Note: the PDK is modified. The flow below ran on ASAP7 with modified .lib files, in which the cells' delays, pin capacitances and power were randomly rescaled. The results are therefore not those of the original ASAP7. The other PDK files (.lef, .gds, wire RC) are unchanged.

===== src/rtl/float_cmp_arbiter.sv =====
// float_cmp_arbiter: round-robin front end that time-shares one float
// comparator among N_REQ requesters. One issue per cycle, at most one
// compare outstanding per requester, and responses come back tagged with
// the requester id in grant order. The parameters must satisfy
// 2**ID_W >= N_REQ and CMP_LAT >= 1.
module float_cmp_arbiter #(
  parameter int N_REQ   = 4,
  parameter int ID_W    = 2,
  parameter int CMP_LAT = 1
) (
  input  logic                  clock,
  input  logic                  reset_n,
  input  logic [N_REQ-1:0]      req,
  input  logic [32*N_REQ-1:0]   req_a,
  input  logic [32*N_REQ-1:0]   req_b,
  output logic [N_REQ-1:0]      gnt,
  output logic [31:0]           cmp_a,
  output logic [31:0]           cmp_b,
  output logic                  cmp_valid,
  input  logic                  cmp_is_higher,
  output logic                  rsp_valid,
  output logic [ID_W-1:0]       rsp_id,
  output logic                  rsp_is_higher,
  output logic                  busy
);

  logic [ID_W-1:0]  ptr;
  logic [N_REQ-1:0] pending;
  logic [N_REQ-1:0] eligible;
  logic [N_REQ-1:0] grant;
  logic [N_REQ-1:0] rsp_clr;
  logic             grant_any;
  logic [ID_W-1:0]  grant_id;
  logic [31:0]      sel_a;
  logic [31:0]      sel_b;
  // id of the compare currently presented on cmp_a/cmp_b
  logic [ID_W-1:0]  issue_id;
  // tag pipeline lines the issued id up with the comparator result
  logic [CMP_LAT-1:0] tag_v;
  logic [ID_W-1:0]    tag_id [CMP_LAT];

  assign eligible = req & ~pending;
  assign busy     = |pending;
  // grant is forced low while reset is asserted so gnt reads 0 immediately
  assign gnt      = reset_n ? grant : '0;

  // Round-robin pick: first eligible at or above ptr, then wrap to below ptr.
  always_comb begin
    grant     = '0;
    grant_any = 1'b0;
    grant_id  = '0;
    sel_a     = '0;
    sel_b     = '0;
    for (int i = 0; i < N_REQ; i++) begin
      if (!grant_any && eligible[i] && (i >= int'(ptr))) begin
        grant_any = 1'b1;
        grant[i]  = 1'b1;
        grant_id  = ID_W'(i);
        sel_a     = req_a[32*i +: 32];
        sel_b     = req_b[32*i +: 32];
      end
    end
    for (int i = 0; i < N_REQ; i++) begin
      if (!grant_any && eligible[i] && (i < int'(ptr))) begin
        grant_any = 1'b1;
        grant[i]  = 1'b1;
        grant_id  = ID_W'(i);
        sel_a     = req_a[32*i +: 32];
        sel_b     = req_b[32*i +: 32];
      end
    end
  end

  // Decode the retiring tag into a one-hot pending clear.
  always_comb begin
    rsp_clr = '0;
    for (int i = 0; i < N_REQ; i++) begin
      if (tag_v[CMP_LAT-1] && (tag_id[CMP_LAT-1] == ID_W'(i))) rsp_clr[i] = 1'b1;
    end
  end

  // Issue side: pointer advance, operand launch and pending bookkeeping.
  always_ff @(posedge clock or negedge reset_n) begin
    if (!reset_n) begin
      ptr       <= '0;
      pending   <= '0;
      cmp_a     <= '0;
      cmp_b     <= '0;
      cmp_valid <= 1'b0;
      issue_id  <= '0;
    end else begin
      cmp_valid <= grant_any;
      pending   <= (pending | grant) & ~rsp_clr;
      if (grant_any) begin
        cmp_a    <= sel_a;
        cmp_b    <= sel_b;
        issue_id <= grant_id;
        ptr      <= (grant_id == ID_W'(N_REQ-1)) ? '0 : grant_id + 1'b1;
      end
    end
  end

  // Tag shift pipeline covering the comparator latency.
  always_ff @(posedge clock or negedge reset_n) begin
    if (!reset_n) begin
      tag_v <= '0;
      for (int s = 0; s < CMP_LAT; s++) tag_id[s] <= '0;
    end else begin
      tag_v[0]  <= cmp_valid;
      tag_id[0] <= issue_id;
      for (int s = 1; s < CMP_LAT; s++) begin
        tag_v[s]  <= tag_v[s-1];
        tag_id[s] <= tag_id[s-1];
      end
    end
  end

  // Response capture: the retiring tag qualifies the comparator result.
  always_ff @(posedge clock or negedge reset_n) begin
    if (!reset_n) begin
      rsp_valid     <= 1'b0;
      rsp_id        <= '0;
      rsp_is_higher <= 1'b0;
    end else begin
      rsp_valid <= tag_v[CMP_LAT-1];
      if (tag_v[CMP_LAT-1]) begin
        rsp_id        <= tag_id[CMP_LAT-1];
        rsp_is_higher <= cmp_is_higher;
      end
    end
  end

endmodule


===== config.mk =====
export PLATFORM = asap7
export DESIGN_NAME = float_cmp_arbiter
export DESIGN_NICKNAME = d
export VERILOG_FILES = /design/src/rtl/float_cmp_arbiter.sv
export SDC_FILE = /design/constraint.sdc
export NUM_CORES = 1
export LEC_CHECK = 0
export BC_NLDM_LIB_FILES = /design/modified/asap7sc7p5t_AO_RVT_FF_nldm_211120.lib /design/modified/asap7sc7p5t_INVBUF_RVT_FF_nldm_220122.lib /design/modified/asap7sc7p5t_OA_RVT_FF_nldm_211120.lib /design/modified/asap7sc7p5t_SIMPLE_RVT_FF_nldm_211120.lib /design/modified/asap7sc7p5t_SEQ_RVT_FF_nldm_220123.lib
export BUFFER_PORTS_ARGS = -buffer_cell BUFx2_ASAP7_75t_R
export CORE_UTILIZATION = 53
export CORNER = BC
export CTS_CLUSTER_DIAMETER = 15
export DETAILED_ROUTE_END_ITERATION = 10
export PLACE_DENSITY_LB_ADDON = 0.25
export SKIP_CTS_REPAIR_TIMING = 1
export SLEW_MARGIN = 20
export SYNTH_ARGS = -nofsm -noshare
export SYNTH_HDL_FRONTEND = slang
export SYNTH_SLANG_ARGS = --single-unit

===== constraint.sdc =====
# times in ps, capacitances in fF
create_clock -name clock -period 420 [get_ports clock]
set_clock_uncertainty 15 [all_clocks]
set_input_delay 84 -clock clock [delete_from_list [all_inputs] [get_ports clock]]
set_output_delay 84 -clock clock [all_outputs]
set_load 2 [all_outputs]

===== asap7_excerpts/config.mk =====
# From asap7/config.mk (excerpt)
# A value set with ?= is a default, which the design's own settings replace.
export DONT_USE_CELLS          = *x1p*_ASAP7* *xp*_ASAP7*
export DONT_USE_CELLS          += SDF* ICG*
export IO_PLACER_H             ?= M4
export IO_PLACER_V             ?= M5
export PLACE_DENSITY ?= 0.60
export MIN_ROUTING_LAYER       ?= M2
export MIN_CLK_ROUTING_LAYER   ?= M4
export MAX_ROUTING_LAYER       ?= M7

===== asap7_excerpts/tech.lef =====
# From asap7/lef/asap7_tech_1x_201209.lef (excerpt)
LAYER M2
  TYPE ROUTING ;
  DIRECTION HORIZONTAL ;
  WIDTH 0.018 ;
  PITCH 0.045 0.036 ;
END M2
LAYER M3
  TYPE ROUTING ;
  DIRECTION VERTICAL ;
  PITCH 0.036 ;
  WIDTH 0.018 ;
END M3
LAYER M4
  TYPE ROUTING ;
  DIRECTION HORIZONTAL ;
  PITCH 0.048 ;
  WIDTH 0.024 ;
END M4
LAYER M5
  TYPE ROUTING ;
  DIRECTION VERTICAL ;
  PITCH 0.048 ;
  WIDTH 0.024 ;
END M5
LAYER M6
  TYPE ROUTING ;
  DIRECTION HORIZONTAL ;
  PITCH 0.064 ;
  WIDTH 0.032 ;
END M6
LAYER M7
  TYPE ROUTING ;
  DIRECTION VERTICAL ;
  PITCH 0.064 ;
  WIDTH 0.032 ;
  TYPE ROUTING ;
  DIRECTION VERTICAL ;
END M7
# From asap7/lef/asap7sc7p5t_28_R_1x_220121a.lef (excerpt)
SITE asap7sc7p5t
  CLASS CORE ;
  SIZE 0.054 BY 0.270 ;
END asap7sc7p5t

===== asap7_excerpts/setRC.tcl =====
# From asap7/setRC.tcl (excerpt)
# kohm/um and fF/um, for estimates until the routed wires are extracted.
set_layer_rc -layer M2 -resistance 4.62311E-02 -capacitance 1.84542E-01
set_layer_rc -layer M3 -resistance 3.63251E-02 -capacitance 1.53955E-01
set_layer_rc -layer M4 -resistance 2.03083E-02 -capacitance 1.89434E-01
set_layer_rc -layer M5 -resistance 1.93005E-02 -capacitance 1.71593E-01
set_layer_rc -layer M6 -resistance 1.18619E-02 -capacitance 1.76146E-01
set_layer_rc -layer M7 -resistance 1.25311E-02 -capacitance 1.47030E-01
set_wire_rc -signal -resistance 3.23151E-02 -capacitance 1.73323E-01
set_wire_rc -clock -resistance 5.13971E-02 -capacitance 1.44549E-01

===== asap7_excerpts/modified/cells.lib =====
/* modified .lib (not the original values) */
/* Excerpt of the modified library that the flow read. It holds, for a selection of cell families,
   the type with the most total area after synthesis (run 1). It also covers part of the worst setup
   path after synthesis (run 1). Delay tables are given for some arcs of that path, cut to the rows
   and columns near its slews and loads. Where several tables fit an arc's edges, the slowest sets
   its delay; tables that set no delay on this path are left out. Further tables are examples, with
   their first few index points only. All files have the units and conditions of the first.
   Everything else is left out. */
/* /design/modified/asap7sc7p5t_AO_RVT_FF_nldm_211120.lib (modified) */
library (asap7sc7p5t_AO_RVT_FF_nldm_211120) {
  delay_model : table_lookup;
  capacitive_load_unit (1,ff);
  leakage_power_unit : "1pW";
  time_unit : "1ps";
  voltage_unit : "1V";
  input_threshold_pct_fall : 50;
  input_threshold_pct_rise : 50;
  nom_voltage : 0.77;
  output_threshold_pct_fall : 50;
  output_threshold_pct_rise : 50;
  slew_lower_threshold_pct_fall : 10;
  slew_lower_threshold_pct_rise : 10;
  slew_upper_threshold_pct_fall : 90;
  slew_upper_threshold_pct_rise : 90;
  lu_table_template (delay_template_7x7_x1) {
    variable_1 : input_net_transition;
    variable_2 : total_output_net_capacitance;
  }
  power_lut_template (power_template_7x7_x1) {
    variable_1 : input_transition_time;
    variable_2 : total_output_net_capacitance;
  }
  cell (AOI22x1_ASAP7_75t_R) {
    area : 0.1458;
    leakage_power () {
      value : 164.422;
    }
    pin (Y) {
      direction : output;
      function : "(!A1 * !B1) + (!A1 * !B2) + (!A2 * !B1) + (!A2 * !B2)";
      timing () {
        related_pin : "A1";
        timing_sense : negative_unate;
        timing_type : combinational;
        cell_rise (delay_template_7x7_x1) {
          index_1 ("5, 10, 20");
          index_2 ("0.72, 1.44, 2.88");
          values ( \
            "18.4086, 22.317, 29.8696", \
            "21.5585, 25.448, 33.1213", \
            "27.2746, 31.8109, 39.4593" \
          );
        }
      }
      internal_power () {
        related_pin : "B2";
        when : "(!A1 * !A2 * B1)";
        rise_power (power_template_7x7_x1) {
          index_1 ("5, 10");
          index_2 ("0.72, 1.44, 2.88");
          values ( \
            "0.710934, 0.719966, 0.729006", \
            "0.696671, 0.70596, 0.716345" \
          );
        }
      }
    }
    pin (A1) {
      direction : input;
      capacitance : 1.66648;
      rise_capacitance : 1.66648;
      fall_capacitance : 1.64287;
    }
    pin (A2) {
      direction : input;
      capacitance : 1.85559;
      rise_capacitance : 1.85559;
      fall_capacitance : 1.855;
    }
    pin (B1) {
      direction : input;
      capacitance : 1.53343;
      rise_capacitance : 1.53242;
      fall_capacitance : 1.53343;
    }
    pin (B2) {
      direction : input;
      capacitance : 1.7355;
      rise_capacitance : 1.71519;
      fall_capacitance : 1.7355;
    }
  }
}
/* /design/modified/asap7sc7p5t_INVBUF_RVT_FF_nldm_220122.lib (modified) */
library (asap7sc7p5t_INVBUF_RVT_FF_nldm_211120) {
  lu_table_template (delay_template_7x7_x1) {
    variable_1 : input_net_transition;
    variable_2 : total_output_net_capacitance;
  }
  cell (BUFx2_ASAP7_75t_R) {
    area : 0.0729;
    leakage_power () {
      value : 120.9;
    }
    pin (Y) {
      direction : output;
      function : "A";
    }
    pin (A) {
      direction : input;
      capacitance : 0.68091;
      rise_capacitance : 0.68091;
      fall_capacitance : 0.680513;
    }
  }
  cell (BUFx3_ASAP7_75t_R) {
    area : 0.08748;
    pin (Y) {
      direction : output;
      function : "A";
      timing () {
        related_pin : "A";
        timing_sense : positive_unate;
        timing_type : combinational;
        cell_fall (delay_template_7x7_x1) {
          index_1 ("10, 20");
          index_2 ("1.44, 2.88, 5.76");
          values ( \
            "16.2713, 18.1729, 21.3703", \
            "19.9107, 21.8079, 25.0113" \
          );
        }
      }
    }
    pin (A) {
      direction : input;
      capacitance : 0.818345;
      rise_capacitance : 0.818172;
      fall_capacitance : 0.818345;
    }
  }
  cell (INVx1_ASAP7_75t_R) {
    area : 0.04374;
    leakage_power () {
      value : 74.3649;
    }
    pin (Y) {
      direction : output;
      function : "!A";
      timing () {
        related_pin : "A";
        timing_sense : negative_unate;
        timing_type : combinational;
        cell_rise (delay_template_7x7_x1) {
          index_1 ("5, 10");
          index_2 ("0.72, 1.44, 2.88");
          values ( \
            "8.95762, 12.3636, 19.0332", \
            "11.5067, 15.264, 21.9035" \
          );
        }
      }
    }
    pin (A) {
      direction : input;
      capacitance : 1.00506;
      rise_capacitance : 1.00501;
      fall_capacitance : 1.00506;
    }
  }
}
/* /design/modified/asap7sc7p5t_OA_RVT_FF_nldm_211120.lib (modified) */
library (asap7sc7p5t_OA_RVT_FF_nldm_211120) {
  lu_table_template (delay_template_7x7_x1) {
    variable_1 : input_net_transition;
    variable_2 : total_output_net_capacitance;
  }
  cell (OA211x2_ASAP7_75t_R) {
    area : 0.11664;
    leakage_power () {
      value : 181.285;
    }
    pin (Y) {
      direction : output;
      function : "(A1 * B * C) + (A2 * B * C)";
      timing () {
        related_pin : "B";
        timing_sense : positive_unate;
        timing_type : combinational;
        when : "(A1 * A2 * C)";
        cell_fall (delay_template_7x7_x1) {
          index_1 ("5, 10, 20");
          index_2 ("1.44, 2.88");
          values ( \
            "41.4249, 46.0887", \
            "43.9903, 48.6488", \
            "49.0572, 53.7223" \
          );
        }
      }
    }
    pin (A1) {
      direction : input;
      capacitance : 0.708927;
      rise_capacitance : 0.702997;
      fall_capacitance : 0.708927;
    }
    pin (A2) {
      direction : input;
      capacitance : 0.747249;
      rise_capacitance : 0.746788;
      fall_capacitance : 0.747249;
    }
    pin (B) {
      direction : input;
      capacitance : 0.572492;
      rise_capacitance : 0.572492;
      fall_capacitance : 0.563681;
    }
    pin (C) {
      direction : input;
      capacitance : 0.585912;
      rise_capacitance : 0.585912;
      fall_capacitance : 0.575276;
    }
  }
}
/* /design/modified/asap7sc7p5t_SIMPLE_RVT_FF_nldm_211120.lib (modified) */
library (asap7sc7p5t_SIMPLE_RVT_FF_nldm_250407) {
  lu_table_template (delay_template_7x7) {
    variable_1 : input_net_transition;
    variable_2 : total_output_net_capacitance;
  }
  power_lut_template (power_template_7x7) {
    variable_1 : input_transition_time;
    variable_2 : total_output_net_capacitance;
  }
  cell (AND2x2_ASAP7_75t_R) {
    area : 0.08748;
    pin (Y) {
      direction : output;
      function : "(A * B)";
      timing () {
        related_pin : "A";
        timing_sense : positive_unate;
        timing_type : combinational;
        cell_fall (delay_template_7x7) {
          index_1 ("20, 40");
          index_2 ("2.88, 5.76");
          values ( \
            "41.056, 48.2056", \
            "51.0358, 58.3411" \
          );
        }
      }
    }
    pin (A) {
      direction : input;
      capacitance : 0.667322;
      rise_capacitance : 0.667322;
      fall_capacitance : 0.653998;
    }
    pin (B) {
      direction : input;
      capacitance : 0.680873;
      rise_capacitance : 0.679844;
      fall_capacitance : 0.680873;
    }
  }
  cell (AND4x1_ASAP7_75t_R) {
    area : 0.10206;
    cell_leakage_power : 136.302;
    leakage_power () {
      value : 136.302;
    }
    pin (Y) {
      direction : output;
      function : "(A * B * C * D)";
    }
    pin (A) {
      direction : input;
      capacitance : 0.775956;
      rise_capacitance : 0.774538;
      fall_capacitance : 0.775956;
    }
    pin (B) {
      direction : input;
      capacitance : 0.724354;
      rise_capacitance : 0.724354;
      fall_capacitance : 0.711913;
    }
    pin (C) {
      direction : input;
      capacitance : 0.722291;
      rise_capacitance : 0.722291;
      fall_capacitance : 0.708746;
    }
    pin (D) {
      direction : input;
      capacitance : 0.743466;
      rise_capacitance : 0.743466;
      fall_capacitance : 0.729061;
    }
  }
  cell (NAND2x1_ASAP7_75t_R) {
    area : 0.08748;
    cell_leakage_power : 192.05;
    leakage_power () {
      value : 192.05;
    }
    pin (Y) {
      direction : output;
      function : "(!A) + (!B)";
      timing () {
        related_pin : "A";
        timing_sense : negative_unate;
        timing_type : combinational;
        cell_rise (delay_template_7x7) {
          index_1 ("5, 10, 20");
          index_2 ("0.72, 1.44, 2.88");
          values ( \
            "9.15083, 11.5135, 16.1062", \
            "11.0849, 13.4617, 18.0856", \
            "14.5073, 17.3353, 22.1415" \
          );
        }
      }
    }
    pin (A) {
      direction : input;
      capacitance : 1.57531;
      rise_capacitance : 1.57531;
      fall_capacitance : 1.52615;
    }
    pin (B) {
      direction : input;
      capacitance : 1.5776;
      rise_capacitance : 1.57525;
      fall_capacitance : 1.5776;
    }
  }
  cell (NOR2x1_ASAP7_75t_R) {
    area : 0.08748;
    cell_leakage_power : 77.5252;
    leakage_power () {
      value : 77.5252;
    }
    pin (Y) {
      direction : output;
      function : "(!A * !B)";
    }
    pin (A) {
      direction : input;
      capacitance : 1.08944;
      rise_capacitance : 1.05275;
      fall_capacitance : 1.08944;
    }
    pin (B) {
      direction : input;
      capacitance : 1.10419;
      rise_capacitance : 1.10419;
      fall_capacitance : 1.10223;
    }
  }
  cell (NOR3x1_ASAP7_75t_R) {
    area : 0.16038;
    pin (Y) {
      direction : output;
      function : "(!A * !B * !C)";
      timing () {
        related_pin : "C";
        timing_sense : negative_unate;
        timing_type : combinational;
        cell_rise (delay_template_7x7) {
          index_1 ("20, 40");
          index_2 ("1.44, 2.88, 5.76");
          values ( \
            "17.9691, 23.302, 33.3375", \
            "20.9104, 26.8334, 37.7031" \
          );
        }
      }
    }
    pin (A) {
      direction : input;
      capacitance : 1.43523;
      rise_capacitance : 1.43523;
      fall_capacitance : 1.43052;
    }
    pin (B) {
      direction : input;
      capacitance : 1.39649;
      rise_capacitance : 1.34722;
      fall_capacitance : 1.39649;
    }
    pin (C) {
      direction : input;
      capacitance : 1.3572;
      rise_capacitance : 1.30257;
      fall_capacitance : 1.3572;
    }
  }
  cell (OR3x1_ASAP7_75t_R) {
    area : 0.08748;
    pin (Y) {
      direction : output;
      function : "(A) + (B) + (C)";
      timing () {
        related_pin : "A";
        timing_sense : positive_unate;
        timing_type : combinational;
        cell_fall (delay_template_7x7) {
          index_1 ("20, 40, 80");
          index_2 ("1.44, 2.88");
          values ( \
            "47.5392, 55.7606", \
            "56.3029, 64.7361", \
            "69.1878, 77.681" \
          );
        }
      }
    }
    pin (A) {
      direction : input;
      capacitance : 0.790971;
      rise_capacitance : 0.790971;
      fall_capacitance : 0.789485;
    }
    pin (B) {
      direction : input;
      capacitance : 0.741956;
      rise_capacitance : 0.727767;
      fall_capacitance : 0.741956;
    }
    pin (C) {
      direction : input;
      capacitance : 0.781984;
      rise_capacitance : 0.766127;
      fall_capacitance : 0.781984;
    }
  }
  cell (OR5x1_ASAP7_75t_R) {
    area : 0.11664;
    cell_leakage_power : 136.734;
    leakage_power () {
      value : 136.734;
    }
    pin (Y) {
      direction : output;
      function : "(A) + (B) + (C) + (D) + (E)";
      internal_power () {
        related_pin : "E";
        rise_power (power_template_7x7) {
          index_1 ("5, 10");
          index_2 ("0.72, 1.44");
          values ( \
            "0.415438, 0.427077", \
            "0.416698, 0.427654" \
          );
        }
      }
    }
    pin (A) {
      direction : input;
      capacitance : 0.686481;
      rise_capacitance : 0.686481;
      fall_capacitance : 0.684178;
    }
    pin (B) {
      direction : input;
      capacitance : 0.632198;
      rise_capacitance : 0.618412;
      fall_capacitance : 0.632198;
    }
    pin (C) {
      direction : input;
      capacitance : 0.629774;
      rise_capacitance : 0.615318;
      fall_capacitance : 0.629774;
    }
    pin (D) {
      direction : input;
      capacitance : 0.630265;
      rise_capacitance : 0.614686;
      fall_capacitance : 0.630265;
    }
    pin (E) {
      direction : input;
      capacitance : 0.679595;
      rise_capacitance : 0.663024;
      fall_capacitance : 0.679595;
    }
  }
  cell (TIEHIx1_ASAP7_75t_R) {
    area : 0.04374;
    cell_leakage_power : 2.30049;
    leakage_power () {
      value : 2.30049;
    }
    pin (H) {
      direction : output;
      function : "1";
    }
  }
}
/* /design/modified/asap7sc7p5t_SEQ_RVT_FF_nldm_220123.lib (modified) */
library (asap7sc7p5t_SEQ_RVT_FF_nldm_220123) {
  lu_table_template (delay_template_7x7) {
    variable_1 : input_net_transition;
    variable_2 : total_output_net_capacitance;
  }
  power_lut_template (passive_power_template_7x1) {
    variable_1 : input_transition_time;
  }
  cell (DFFASRHQNx1_ASAP7_75t_R) {
    area : 0.37908;
    leakage_power () {
      value : 251.686;
    }
    pin (QN) {
      direction : output;
      function : "IQN";
      timing () {
        related_pin : "CLK";
        timing_sense : non_unate;
        timing_type : rising_edge;
        cell_rise (delay_template_7x7) {
          index_1 ("5, 10");
          index_2 ("0.72, 1.44");
          values ( \
            "40.6383, 44.5234", \
            "42.3049, 46.2011" \
          );
        }
      }
    }
    pin (CLK) {
      direction : input;
      capacitance : 0.69435;
      rise_capacitance : 0.69435;
      fall_capacitance : 0.694082;
      internal_power () {
        when : "(!D * !RESETN * !SETN * !QN)";
        rise_power (passive_power_template_7x1) {
          index_1 ("5, 10, 20");
          values ( \
            "0.377985, 0.372516, 0.367218" \
          );
        }
      }
    }
    pin (D) {
      direction : input;
      capacitance : 0.860332;
      rise_capacitance : 0.860332;
      fall_capacitance : 0.856305;
    }
    pin (RESETN) {
      direction : input;
      capacitance : 1.10801;
      rise_capacitance : 1.10801;
      fall_capacitance : 1.10442;
    }
    pin (SETN) {
      direction : input;
      capacitance : 1.60695;
      rise_capacitance : 1.60371;
      fall_capacitance : 1.60695;
    }
    ff (IQN,IQNN) {
      clear : "!SETN";
      clocked_on : "CLK";
      next_state : "!D";
      preset : "!RESETN";
    }
  }
}

# results with the modified .lib
### Yosys cells after proc, flatten, opt, wreduce, memory -nomap -nowiden

Cells that the tools add are included.

* register bits after elaboration: 80
* bits in latches: 0
* memory bits (writable): 0
* bits in read-only memories: 0
* memories: 0

* add/subtract/negate cells: 1
* $mul: 0
* div/mod/pow operators: 0
* $lt $le $gt $ge: 6
* equality and inequality tests: 4
* shifts and indexed selects: 0
* muxes and demuxes: 39
* bitwise logic cells: 5
* reductions and logical operators: 24

Operators with widths (count)
* 32-bit two-way mux: 14
* 1-bit two-way mux: 18
* 1-bit logical AND: 16
* 2-bit two-way mux: 6
* 4-bit AND: 2
* 4-bit inverter: 2
* 2-bit == test, second input constant: 3
* 1-bit logical NOT: 6
* 1-bit by 2-bit >= comparator with 1-bit output, first input constant: 2
* 1-bit by 2-bit less-than comparator with 1-bit output, first input constant: 2
* 4-bit two-way mux: 1
* 4-bit OR: 1
* 4-bit OR reduction: 1
* 2-bit by 1-bit adder with 2-bit output, second input constant: 1
* 2-bit by 1-bit == test with 1-bit output, second input constant: 1
* 2-bit >= comparator, first input constant: 1
* 2-bit logical NOT: 1
* 2-bit less-than comparator, first input constant: 1

### Longest topological paths before layout

Gate-level depths: netlist (run 1).

* word-level depth: 29
* mapped depth: 9
* mapped depth without buffers: 5

### Worst setup path before layout (run 1)

No wires, ideal clock.

* kind: in2out
* start: input req[2]
* end: output gnt[2]
* arrival time: 292.7 ps
* required time: 321.0 ps
* slack: 28.3 ps
* stages on the path: 6
* cells stage by stage: OA211x2 -> BUFx3 -> BUFx2 -> OR3x1 -> AND2x2 -> NOR3x1

* word-level cells in the longest chain between the ends: 20

RTL lines
* start: declaration: line 13 `input logic [N_REQ-1:0] req,`
* 4-bit AND (*): line 42 `assign eligible = req & ~pending;`
* 1-bit logical AND (2 in series): line 55 `if (!grant_any && eligible[i] && (i >= int'(ptr))) begin`
* 1-bit two-way mux: line 55
* 1-bit logical NOT: line 55
* 1-bit logical AND: line 55
* 1-bit two-way mux: line 55
* 1-bit logical NOT: line 64 `if (!grant_any && eligible[i] && (i < int'(ptr))) begin`
* 1-bit logical AND (2 in series): line 64
* 1-bit two-way mux: line 64
* 1-bit logical NOT: line 64
* 1-bit logical AND (2 in series): line 64
* 1-bit two-way mux: line 64
* 1-bit logical NOT: line 64
* 1-bit logical AND (2 in series): line 64
* 1-bit two-way mux (*): line 64
* 4-bit two-way mux (*): line 45 `assign gnt = reset_n ? grant : '0;`
* end: declaration: line 16 `output logic [N_REQ-1:0] gnt,`

Every way passes the cells marked *; elsewhere a longest branch is shown, timed or not.

### Worst setup path in the final report (run 1)

* start: register pending[1]
* end: output gnt[2]

* word-level cells in the longest chain between the ends: 25

RTL lines
* start: declaration: line 28 `logic [N_REQ-1:0] pending;`
* start signal: assignment: line 93 `pending <= (pending | grant) & ~rsp_clr;`
* 4-bit inverter (*): line 42
* 4-bit AND (*): line 42
* 1-bit logical AND (2 in series): line 55
* 1-bit two-way mux: line 55
* 1-bit logical NOT: line 55
* 1-bit logical AND (2 in series): line 55
* 1-bit two-way mux: line 55
* 1-bit logical NOT: line 55
* [... 5 more ...]
* 1-bit two-way mux: line 64
* 1-bit logical NOT: line 64
* 1-bit logical AND (2 in series): line 64
* 1-bit two-way mux: line 64
* 1-bit logical NOT: line 64
* 1-bit logical AND (2 in series): line 64
* 1-bit two-way mux (*): line 64
* 4-bit two-way mux (*): line 45

Marked as above.

### The excerpt's cells in the synthesized netlist (run 1)

Instances and area
* DFFASRHQNx1: count 80, area 30.326 um^2
* AOI22x1: count 131, area 19.100 um^2
* OR5x1: count 129, area 15.047 um^2
* INVx1: count 336, area 14.697 um^2
* AND4x1: count 131, area 13.370 um^2
* BUFx2: count 139, area 10.133 um^2
* OA211x2: count 65, area 7.582 um^2
* BUFx3: count 6, area 0.525 um^2
* NAND2x1: count 6, area 0.525 um^2
* AND2x2: count 4, area 0.350 um^2
* NOR2x1: count 3, area 0.262 um^2
* OR3x1: count 2, area 0.175 um^2
* NOR3x1: count 1, area 0.160 um^2
* TIEHIx1: count 1, area 0.044 um^2
* types not in the excerpt (16): count 163, area 17.423 um^2
* all cells: count 1197, area 129.718 um^2

### Worst setup path after synthesis (run 1), arc by arc

No wires, ideal clock.

* kind: in2out
* arrival at the input port: 84.0 ps

Arcs
* OA211x2: pins B to Y, edge in and out fall to fall, input transition 0.0 ps, output load 0.82 fF, cell delay 36.8 ps
* BUFx3: pins A to Y, edge in and out fall to fall, input transition 16.0 ps, output load 4.77 fF, cell delay 22.5 ps
* BUFx2: pins A to Y, edge in and out fall to fall, input transition 13.4 ps, output load 7.04 fF, cell delay 27.9 ps
* OR3x1: pins A to Y, edge in and out fall to fall, input transition 24.1 ps, output load 2.28 fF, cell delay 54.1 ps
* AND2x2: pins A to Y, edge in and out fall to fall, input transition 31.5 ps, output load 3.00 fF, cell delay 47.1 ps
* NOR3x1: pins C to Y, edge in and out fall to rise, input transition 21.7 ps, output load 2.00 fF, cell delay 20.3 ps

* arrival time: 292.7 ps
* required time: 321.0 ps
* slack: 28.3 ps

# results with the modified .lib
==> reports/qor.yml, run 1 <==
placement:
  pre_cts_ws_ps: -6.98
  dp_hpwl_um: 2950
  portBuffers: 336
  gp_congestion: 0.579
  dpl_cell_area_um2: 156
setup_path:
  crit_slowest_cell: "DFFASRHQNx1"
  crit_fanout: 5
  path_cells: "AND3x4, OR4x1, AND2x2, NOR3x1, BUFx3"
  slowest_delay_ps: 73
  rr_startpoint: "pending[2]$_DFF_PN0_"
  path_buf_inv: 1
  setup.worst_path.end_class: "primary output"
  reg2reg_depth: 5
  crit_type: "reg2out"
  worst_ep_arrival_time_ps: 355
  start_kind: "flop"
  cp.required_ps: 321
  regToRegSetupSlack_ps: -7
  cp_top_family: "simple AND/OR/NAND/NOR gates"
  r2r-end: "cmp_b[13]$_DFFE_PN0P_"
final_layout:
  n_antenna_cell: 0
  seqCellArea_um2: 30.3
  area_growth_pct: 22.3
  drive_gt1_share_pct: 32.9
  design_area_um2: 159
  n_fill_cell: 1365
  nets: 1795
  fin_util_pct: 66.1
  multi_input_area_um2: 72.4
clocking:
  cts_tree: "built"
  cts_max_level: 3
  cts.clk_slew.worst_paths_ps: 30
  cts.sinks: 80
  clockBufferDepth: 2
  cts_root_buf: "BUFx4"
  cts_made_buffers: 9
  clock_latency_ps: 64
power:
  leakage_nw: 190
  p_per_area_nw_per_um2: 3980
  ir_drop_mv: 2.47
  power_mw: 0.631
global_route:
  grt_pass1_wl_um: 6500
  grt_overflow: 0
  grt_use_total_pct: 16.4
  grt_max_degree: 98
  grt_pass1_vias: 13000
min_path:
  worstHoldPathType: "in2async"
detailed_routing:
  drc: 0
  dr_total_vias: 14000
  ant_nets: 0
  dr_wl_m4_um: 816
  wire_per_inst_um: 2.65
  wirelength_um: 4370
  wl_m3_um: 2030
  wl_m2_um: 1240
  drtPass1Iterations: 5
  first_iter_violations: 415
  vias_per_cell: 8.45
sta:
  min_period_ps: 454
  max_slew_margin_pct: -7.36
  finalCritPeriodShare_pct: 108
  worstMarginPinSlew_ps: 344
  rsz0062_at_grt: "true"
  slew_viol_final: 18
  finalHoldViolCount: 0
  setup_viol: 18
  setup_slack_ps: -33.7
  max_freq_ghz: 2.20
synthesis:
  syn-mean-instance-area_um2: 0.108
  ys.flop_type: "DFFASRHQNx1"
  synth.ff_latch_count: 80
  ys_seq_area_share_pct: 23.4
  yosysUniqueCellTypes: 30
  syn-cell-area_um2: 130
  yosys_warnings: 1
  synthCells: 1197
  synth-async-reset-ratio_pct: 100
flow_run:
  drv_cap: 0
floorplanning:
  die_w_um: 17.6
  core_um2: 240
  die_y_um: 17.6
  start_util_pct: 54.0
  dieArea_um2: 311
  io_pins: 337
  rows: 57
status:
  violations: "max-slew violations, negative setup slack"
  status: "complete, but fails checks"
-- cells in the final DEF, fill, tap and decap left out, drive strengths merged --
cell type | netlist | routed
INV | 337 | 341
NOR2 | 3 | 3
OR5 | 129 | 129
AND2 | 4 | 4
OR3 | 2 | 2
OR4 | 130 | 130
AND3 | 2 | 2
OAI21 | 1 | 1
AO22 | 1 | 1
AO21 | 2 | 2
OA21 | 2 | 2
AO32 | 2 | 2
NOR3 | 1 | 1
NAND2 | 6 | 6
AOI21 | 4 | 4
AOI22 | 131 | 131
BUF | 160 | 417
TIEHI | 1 | 80
OA211 | 65 | 65
DFFASRHQN | 80 | 80
AND4 | 132 | 132
AO221 | 1 | 1
NAND3 | 1 | 1
-- state kept, by name (all words and copies together), names as in the netlist --
| signal | cells |
|---|---|
| pending | 4 |
| issue_id | 2 |
| rsp_valid | 1 |
| rsp_id | 2 |
| tag_id | 2 |
| rsp_is_higher | 1 |
| cmp_valid | 1 |
| cmp_b | 32 |
| ptr | 2 |
| cmp_a | 32 |
| tag_v | 1 |
-- worst max path at each step --
stage	start	to	slack [ps]	cells past startpoint
3_5_place_dp	req[1]	cmp_a[28]$_DFFE_PN0P_	-7	6
5_1_grt	pending[1]$_DFF_PN0_	gnt[2]	-41	5
3_3_place_gp	req[1]	cmp_b[3]$_DFFE_PN0P_	-7	6
2_1_floorplan	req[2]	gnt[2]	28	6
4_1_cts	ptr[1]$_DFFE_PN0P_	gnt[0]	-54	6
6_report	pending[1]$_DFF_PN0_	gnt[2]	-34	5
-- metrics by stage --
| stage | hold WS [ps] | cells | setup TNS [ps] |
|---|---|---|---|
| 5_1_grt | 27.7 | 1651 | -141 |
| 2_1_floorplan | 34.5 | 1276 | 0 |
| 3_3_place_gp | 32.9 | 1624 | -188 |
| 4_1_cts | 30.1 | 1640 | -208 |
| 3_5_place_dp | 34.7 | 1624 | -266 |
| 6_report | 23.4 | 1651 | -160 |
-- final cells by class --
class | instances | share of cell area, %
clock inverter | 4 | 0.202
tap | 114 | 2.10
multi-input combinational | 619 | 45.6
timing repair buffer | 405 | 20.7
inverter | 337 | 9.32
sequential | 80 | 19.1
tie | 80 | 2.21
clock buffer | 12 | 0.790
-- where the power goes --
part,total (mW),internal (mW),switching (mW)
combinational,0.146,0.0628,0.0834
sequential,0.267,0.267,0
clock,0.217,0.0759,0.141
total,0.631,0.406,0.225
-- logic make-up after synthesis --
kind of cell           synth area share (%)
AO/OA/AOI/OAI                          21.7
AND/OR/NAND/NOR                        33.6
flip-flops                             23.4
other                                0.0337
buffers and inverters                  21.3
-- Yosys cell counts (all sizes together), types with 2 or more instances --
library cell	count	area [um2]
OR3	2	0.175
BUF	160	12.8
AO32	2	0.233
AO21	2	0.175
AOI21	4	0.467
AND2	4	0.350
OR5	129	15.0
OA21	2	0.204
OR4	130	13.3
OA211	65	7.58
DFFASRHQN	80	30.3
NOR2	3	0.262
AND4	132	13.5
NAND2	6	0.525
INV	337	14.8
AND3	2	0.190
AOI22	131	19.1
-- per-layer routing --
| metal | share of wire [%] | track usage [%] | vias to the layer above |
|---|---|---|---|
| M7 | 0.023 | 0.0371 | - |
| M6 | 0.023 | 0.0613 | 2 |
| M5 | 6.4 | 5.88 | 3 |
| M4 | 19 | 6.07 | 285 |
| M3 | 47 | 32.2 | 1665 |
| M2 | 28 | 36.1 | 6986 |
| M1 | - | - | 5014 |
No activity file was read; power rests on OpenSTA's default activity.
==> run 2: changes to the inputs <==
--- a/config.mk
+++ b/config.mk
@@ -13,6 +13,7 @@
 export DETAILED_ROUTE_END_ITERATION = 10
 export PLACE_DENSITY_LB_ADDON = 0.25
 export SKIP_CTS_REPAIR_TIMING = 1
+export SKIP_LAST_GASP = 1
 export SLEW_MARGIN = 20
 export SYNTH_ARGS = -nofsm -noshare
 export SYNTH_HDL_FRONTEND = slang
# results with the modified .lib
==> reports/qor.yml, run 2 (same netlist as run 1, synthesis figures left out) <==
status:
  status: "complete, but fails checks"
  violations: "max-slew violations, negative setup slack"
clocking:
  cts_made_buffers: 9  # unchanged
  cts_tree: "built"
  clock_latency_ps: 64  # about the same
  cts_root_buf: "BUFx4"
  clockBufferDepth: 2  # unchanged
  cts.sinks: 80  # unchanged
  cts.clk_slew.worst_paths_ps: 30  # about the same
  cts_max_level: 3  # unchanged
sta:
  max_slew_margin_pct: -13.0  # -5.7 points
  worstMarginPinSlew_ps: 362  # +18.1 ps
  min_period_ps: 454  # +0.756 ps
  setup_viol: 21  # +3
  max_freq_ghz: 2.20  # -0.17%
  finalHoldViolCount: 0  # unchanged
  rsz0062_at_grt: "true"
  whs_ps: 25.4  # +1.98 ps
  setup_slack_ps: -34.4  # -0.757 ps
  slew_viol_final: 23  # +5
  finalCritPeriodShare_pct: 108  # +0.18 points
final_layout:
  n_fill_cell: 1367  # +0.15%
  nets: 1795  # unchanged
  top_regs: "cmp_a x32, cmp_b x32, pending x4"
  n_antenna_cell: 0  # unchanged
  final_cell_mix: "INVx1 (336), BUFx2 (334), AOI22x1 (131)"
  layout_commonest_cell: "INVx1"
  drive_gt1_share_pct: 32.9  # unchanged
  seqCellArea_um2: 30.3  # unchanged
  fin_util_pct: 66.0  # about the same
  area_growth_pct: 22.3  # about the same
  instances_no_fill: 1651  # unchanged
  multi_input_area_um2: 72.4  # unchanged
global_route:
  grt_use_total_pct: 16.4  # unchanged
  grt_pass1_vias: 13000  # unchanged
  grt_overflow: 0  # unchanged
  grt_pass1_wl_um: 6500  # unchanged
  grt_max_degree: 98  # unchanged
setup_path:
  start_kind: "flop"
  reg2reg_depth: 4  # -1
  cp.required_ps: 321  # about the same
  regToRegSetupSlack_ps: -16  # -8 ps
  crit_fanout: 5  # unchanged
  rr_startpoint: "pending[3]$_DFF_PN0_"
  slowest_delay_ps: 74  # about the same
  worst_ep_arrival_time_ps: 355  # about the same
  endpoint: "gnt[2]"
  setup.worst_path.end_class: "primary output"
  path_cells: "AND3x4, OR4x1, AND2x2, NOR3x1, BUFx3"
  r2r-end: "cmp_b[13]$_DFFE_PN0P_"
  startpoint: "pending[1]$_DFF_PN0_"
  crit_type: "reg2out"
  crit_slowest_cell: "DFFASRHQNx1"
floorplanning:
  core_um2: 240  # unchanged
  dieArea_um2: 311  # unchanged
  die_y_um: 17.6  # unchanged
  io_pins: 337  # unchanged
  rows: 57  # unchanged
  start_util_pct: 54.0  # unchanged
  die_w_um: 17.6  # unchanged
detailed_routing:
  drtPass1Iterations: 4  # -1
  wirelength_um: 4380  # about the same
  ant_nets: 0  # unchanged
  wl_m2_um: 1240  # -0.16%
  first_iter_violations: 391  # -5.8%
  vias_per_cell: 8.45  # about the same
  wl_m3_um: 2030  # -0.29%
  dr_wl_m4_um: 823  # +0.86%
  drc: 0  # unchanged
  wire_per_inst_um: 2.65  # about the same
  dr_total_vias: 14000  # +0.021%
min_path:
  worstHoldPathType: "in2async"
placement:
  portBuffers: 336  # unchanged
  dp_hpwl_um: 2950  # unchanged
  gp_congestion: 0.579  # unchanged
  dp_cells: 1624  # unchanged
power:
  leakage_nw: 190  # about the same
  ir_drop_mv: 2.46  # -0.45%
  p_per_area_nw_per_um2: 3970  # -0.12%
flow_run:
  drv_cap: 0  # unchanged
run 2: changes by cell type in the layout (fill, tap and decap cells not counted):
cell    previous run  this run
BUFx2            333       334
BUFx3             40        39
BUFx6f            30        31
BUFx8              1         0
run 2: how the worst min path moves through the flow:
stage	slack (ps)	start	to	depth (start not counted)
final	25	reset_n	rsp_is_higher$_DFFE_PN0P_	2
after detailed placement	35	cmp_valid$_DFF_PN0_	tag_v$_DFF_PN0_	1
after floorplan	34	issue_id[0]$_DFFE_PN0P_	issue_id[0]$_DFFE_PN0P_	1
after CTS	30	cmp_is_higher	rsp_is_higher$_DFFE_PN0P_	2
after global routing	28	cmp_is_higher	rsp_is_higher$_DFFE_PN0P_	2
after global placement	33	cmp_valid$_DFF_PN0_	tag_v$_DFF_PN0_	1
run 2: critical path, delay by kind of cell, from the launching register on:
| family | cells | cell delay, ps |
|---|---|---|
| buffers and inverters | 1 | 22 |
| flip-flops | 1 | 74 |
| AND/OR/NAND/NOR | 4 | 196 |
run 2: layout make-up:
type                       count  area share [%]
clock buffer                  12           0.791
clock inverter                 4           0.202
inverter                     337            9.32
multi-input combinational    619            45.6
sequential                    80            19.1
tap                          114            2.10
tie                           80            2.21
timing repair buffer         405            20.6
run 2: metrics by stage:
step	area (um2)	setup slack, ps	setup TNS [ps]	power [mW]
after detailed placement	156	-6.98	-266	0.420
after global routing	159	-42.2	-147	0.644
after global placement	156	-7.20	-188	0.420
after floorplan	133	28.3	0	0.329
final	159	-34.4	-288	0.630
after CTS	158	-54.1	-208	0.628
run 2: report_power, final:
group,internal (mW),switching (mW)
clock network,0.0759,0.140
registers,0.267,0
logic,0.0628,0.0835
total,0.406,0.224
run 2: layer usage:
layer | up-vias | share of wire (%) | global-route usage, %
M1 | 5014 | - | -
M2 | 6958 | 28 | 36.1
M3 | 1678 | 46 | 32.2
M4 | 303 | 19 | 6.07
M5 | 3 | 6.5 | 5.88
M6 | 2 | 0.023 | 0.0613
M7 | - | 0.023 | 0.0371
==> run 3: changes to the inputs <==
--- a/config.mk
+++ b/config.mk
@@ -7,7 +7,7 @@
 export LEC_CHECK = 0
 export BC_NLDM_LIB_FILES = /design/modified/asap7sc7p5t_AO_RVT_FF_nldm_211120.lib /design/modified/asap7sc7p5t_INVBUF_RVT_FF_nldm_220122.lib /design/modified/asap7sc7p5t_OA_RVT_FF_nldm_211120.lib /design/modified/asap7sc7p5t_SIMPLE_RVT_FF_nldm_211120.lib /design/modified/asap7sc7p5t_SEQ_RVT_FF_nldm_220123.lib
 export BUFFER_PORTS_ARGS = -buffer_cell BUFx2_ASAP7_75t_R
-export CORE_UTILIZATION = 53
+export CORE_UTILIZATION = 58
 export CORNER = BC
 export CTS_CLUSTER_DIAMETER = 15
 export DETAILED_ROUTE_END_ITERATION = 10
==> constraint.sdc (replaced) <==
# times in ps, capacitances in fF
create_clock -name clock -period 530 [get_ports clock]
set_clock_uncertainty 15 [all_clocks]
set_input_delay 53 -clock clock [delete_from_list [all_inputs] [get_ports clock]]
set_output_delay 53 -clock clock [all_outputs]
set_load 2 [all_outputs]
# results with the modified .lib
==> reports/qor.yml, run 3 (same netlist as run 1, synthesis figures left out) <==
detailed_routing:
  drc: 0  # unchanged
  vias_per_cell: 8.61  # +1.8%
  wl_m2_um: 1140  # -7.8%
  dr_total_vias: 13900  # -0.48%
  first_iter_violations: 566  # +45%
  ant_nets: 0  # unchanged
  wire_per_inst_um: 2.62  # -1.0%
  wl_m3_um: 1990  # -1.8%
  wirelength_um: 4230  # -3.2%
  dr_wl_m4_um: 805  # -2.2%
  drtPass1Iterations: 6  # +2
clocking:
  cts_made_buffers: 9  # unchanged
  cts.clk_slew.worst_paths_ps: 31  # about the same
  cts_root_buf: "BUFx4"
  cts.sinks: 80  # unchanged
  cts_max_level: 3  # unchanged
  clock_latency_ps: 66  # +3 ps
  clockBufferDepth: 2  # unchanged
  cts_tree: "built"
placement:
  dp_cells: 1594  # -1.8%
  dp_hpwl_um: 2720  # -7.6%
  gp_congestion: 0.572  # -1.1%
  portBuffers: 336  # unchanged
setup_path:
  setup.worst_path.end_class: "primary output"
  slowest_delay_ps: 70  # -3 ps
  cp.required_ps: 462  # +141 ps
  worst_ep_arrival_time_ps: 436  # +80 ps
  start_kind: "flop"
  crit_type: "reg2out"
  rr_startpoint: "pending[2]$_DFF_PN0_"
  cpMostUsedCell: "BUFx3"
  crit_fanout: 21  # +16
  path_buf_inv: 3  # +2
  regToRegSetupSlack_ps: 58  # +73 ps
  r2r-end: "cmp_b[8]$_DFFE_PN0P_"
  crit_slowest_cell: "DFFASRHQNx1"
  path_cells: "BUFx3, AO22x2, BUFx3, OR3x1, AND2x2, NOR3x1, BUFx2"
  reg2reg_depth: 5  # +1
  worst-path-stages: 7  # +2
  cp_top_family: "simple AND/OR/NAND/NOR gates"
final_layout:
  layout_commonest_cell: "BUFx2"
  instances_no_fill: 1614  # -2.2%
  final_cell_mix: "BUFx2 (339), INVx1 (336), AOI22x1 (131)"
  top_regs: "cmp_a x32, cmp_b x32, pending x4"
  drive_gt1_share_pct: 31.3  # -1.5 points
  n_antenna_cell: 0  # unchanged
  area_growth_pct: 18.7
  nets: 1762  # -1.8%
status:
  violations: "max-slew violations"
  status: "complete, but fails checks"
global_route:
  grt_overflow: 0  # unchanged
  grt_pass1_vias: 13000  # -0.18%
  grt_use_total_pct: 17.3  # +0.91 points
  grt_max_degree: 98  # unchanged
  grt_pass1_wl_um: 6440  # -0.98%
sta:
  max_slew_margin_pct: -7.92  # +5.1 points
  max_freq_ghz: 1.99
  finalHoldViolCount: 0  # unchanged
  rsz0062_at_grt: "false"
  finalSetupTns_ps: 0  # +288 ps
  finalCritPeriodShare_pct: 95.1
  slew_viol_final: 18  # -22%
  min_period_ps: 504
  worstMarginPinSlew_ps: 345  # -16.3 ps
  setup_viol: 0  # -100%
floorplanning:
  die_w_um: 17.0  # -3.9%
  io_pins: 337  # unchanged
  dieArea_um2: 287  # -7.7%
  rows: 55  # -3.5%
  core_um2: 221  # -7.8%
  die_y_um: 17.0  # -3.9%
  start_util_pct: 58.6  # +4.6 points
power:
  p_per_area_nw_per_um2: 3320  # -16%
  leakage_nw: 179  # -5.5%
  ir_drop_mv: 1.94  # -21%
flow_run:
  drv_cap: 0  # unchanged
min_path:
  worstHoldPathType: "in2async"
## run 3: cell count changes in the layout (fill, tap and decap cells not counted), moves of 2 or more
cell,before,now
BUFx6f,31,7
BUFx3,39,26
BUFx2,334,339
INVx5,0,3
BUFx4f,2,0
INVx4,4,2
## run 3: layout make-up
class / count / area [um2]
Tap cell: 110 / 3.21
Inverter: 337 / 14.8
Clock inverter: 7 / 0.904
Fill cell: 1295 / 67.3
Sequential cell: 80 / 30.3
Multi-Input combinational cell: 619 / 72.4
Tie cell: 80 / 3.50
Clock buffer: 9 / 0.919
Timing Repair Buffer: 372 / 28.0
## run 3: worst max path at each step
stage | start | endpoint
floorplan | pending[2]$_DFF_PN0_ | cmp_b[10]$_DFFE_PN0P_
global placement | ptr[0]$_DFFE_PN0P_ | cmp_b[1]$_DFFE_PN0P_
detailed placement | pending[2]$_DFF_PN0_ | cmp_b[1]$_DFFE_PN0P_
CTS | pending[1]$_DFF_PN0_ | gnt[2]
global route | pending[1]$_DFF_PN0_ | gnt[2]
finish | pending[1]$_DFF_PN0_ | gnt[2]
## run 3: worst register-to-register path, delay by kind of cell (launching register included)
kind | cells | stage delay, ps
AOI/OAI and AO/OA | 2 | 120
buffers and inverters | 1 | 76
and+or+nand+nor | 2 | 167
DFF | 1 | 73
## run 3: stage by stage
step                power, mW  util [%]  hold WS (ps)  setup slack [ps]  area (um2)
finish                  0.512      69.6          9.13              26.2         154
global route            0.522      69.6          7.72              15.5         154
CTS                     0.509      69.5         -16.1              26.5         154
detailed placement      0.332      68.6          33.1              80.5         152
global placement        0.332      68.6          32.7              85.5         152
floorplan               0.261         -          19.4               167         133
## run 3: power breakdown
part / switching, mW / internal (mW) / leakage [nW]
logic: 0.0658 / 0.0498 / 164
clock network: 0.129 / 0.0553 / 2.21
registers: 0 / 0.212 / 13.5
total: 0.195 / 0.317 / 179
## run 3: metal layers
metal / track usage (%) / share of wire [%] / up-vias
M3: 34.5 / 47 / 1828
M2: 37.1 / 27 / 6809
M5: 6.97 / 7.0 / 4
M7: 0.0200 / 0 / -
M4: 6.23 / 19 / 301
M6: 0 / 0 / 0
M1: - / - / 4949
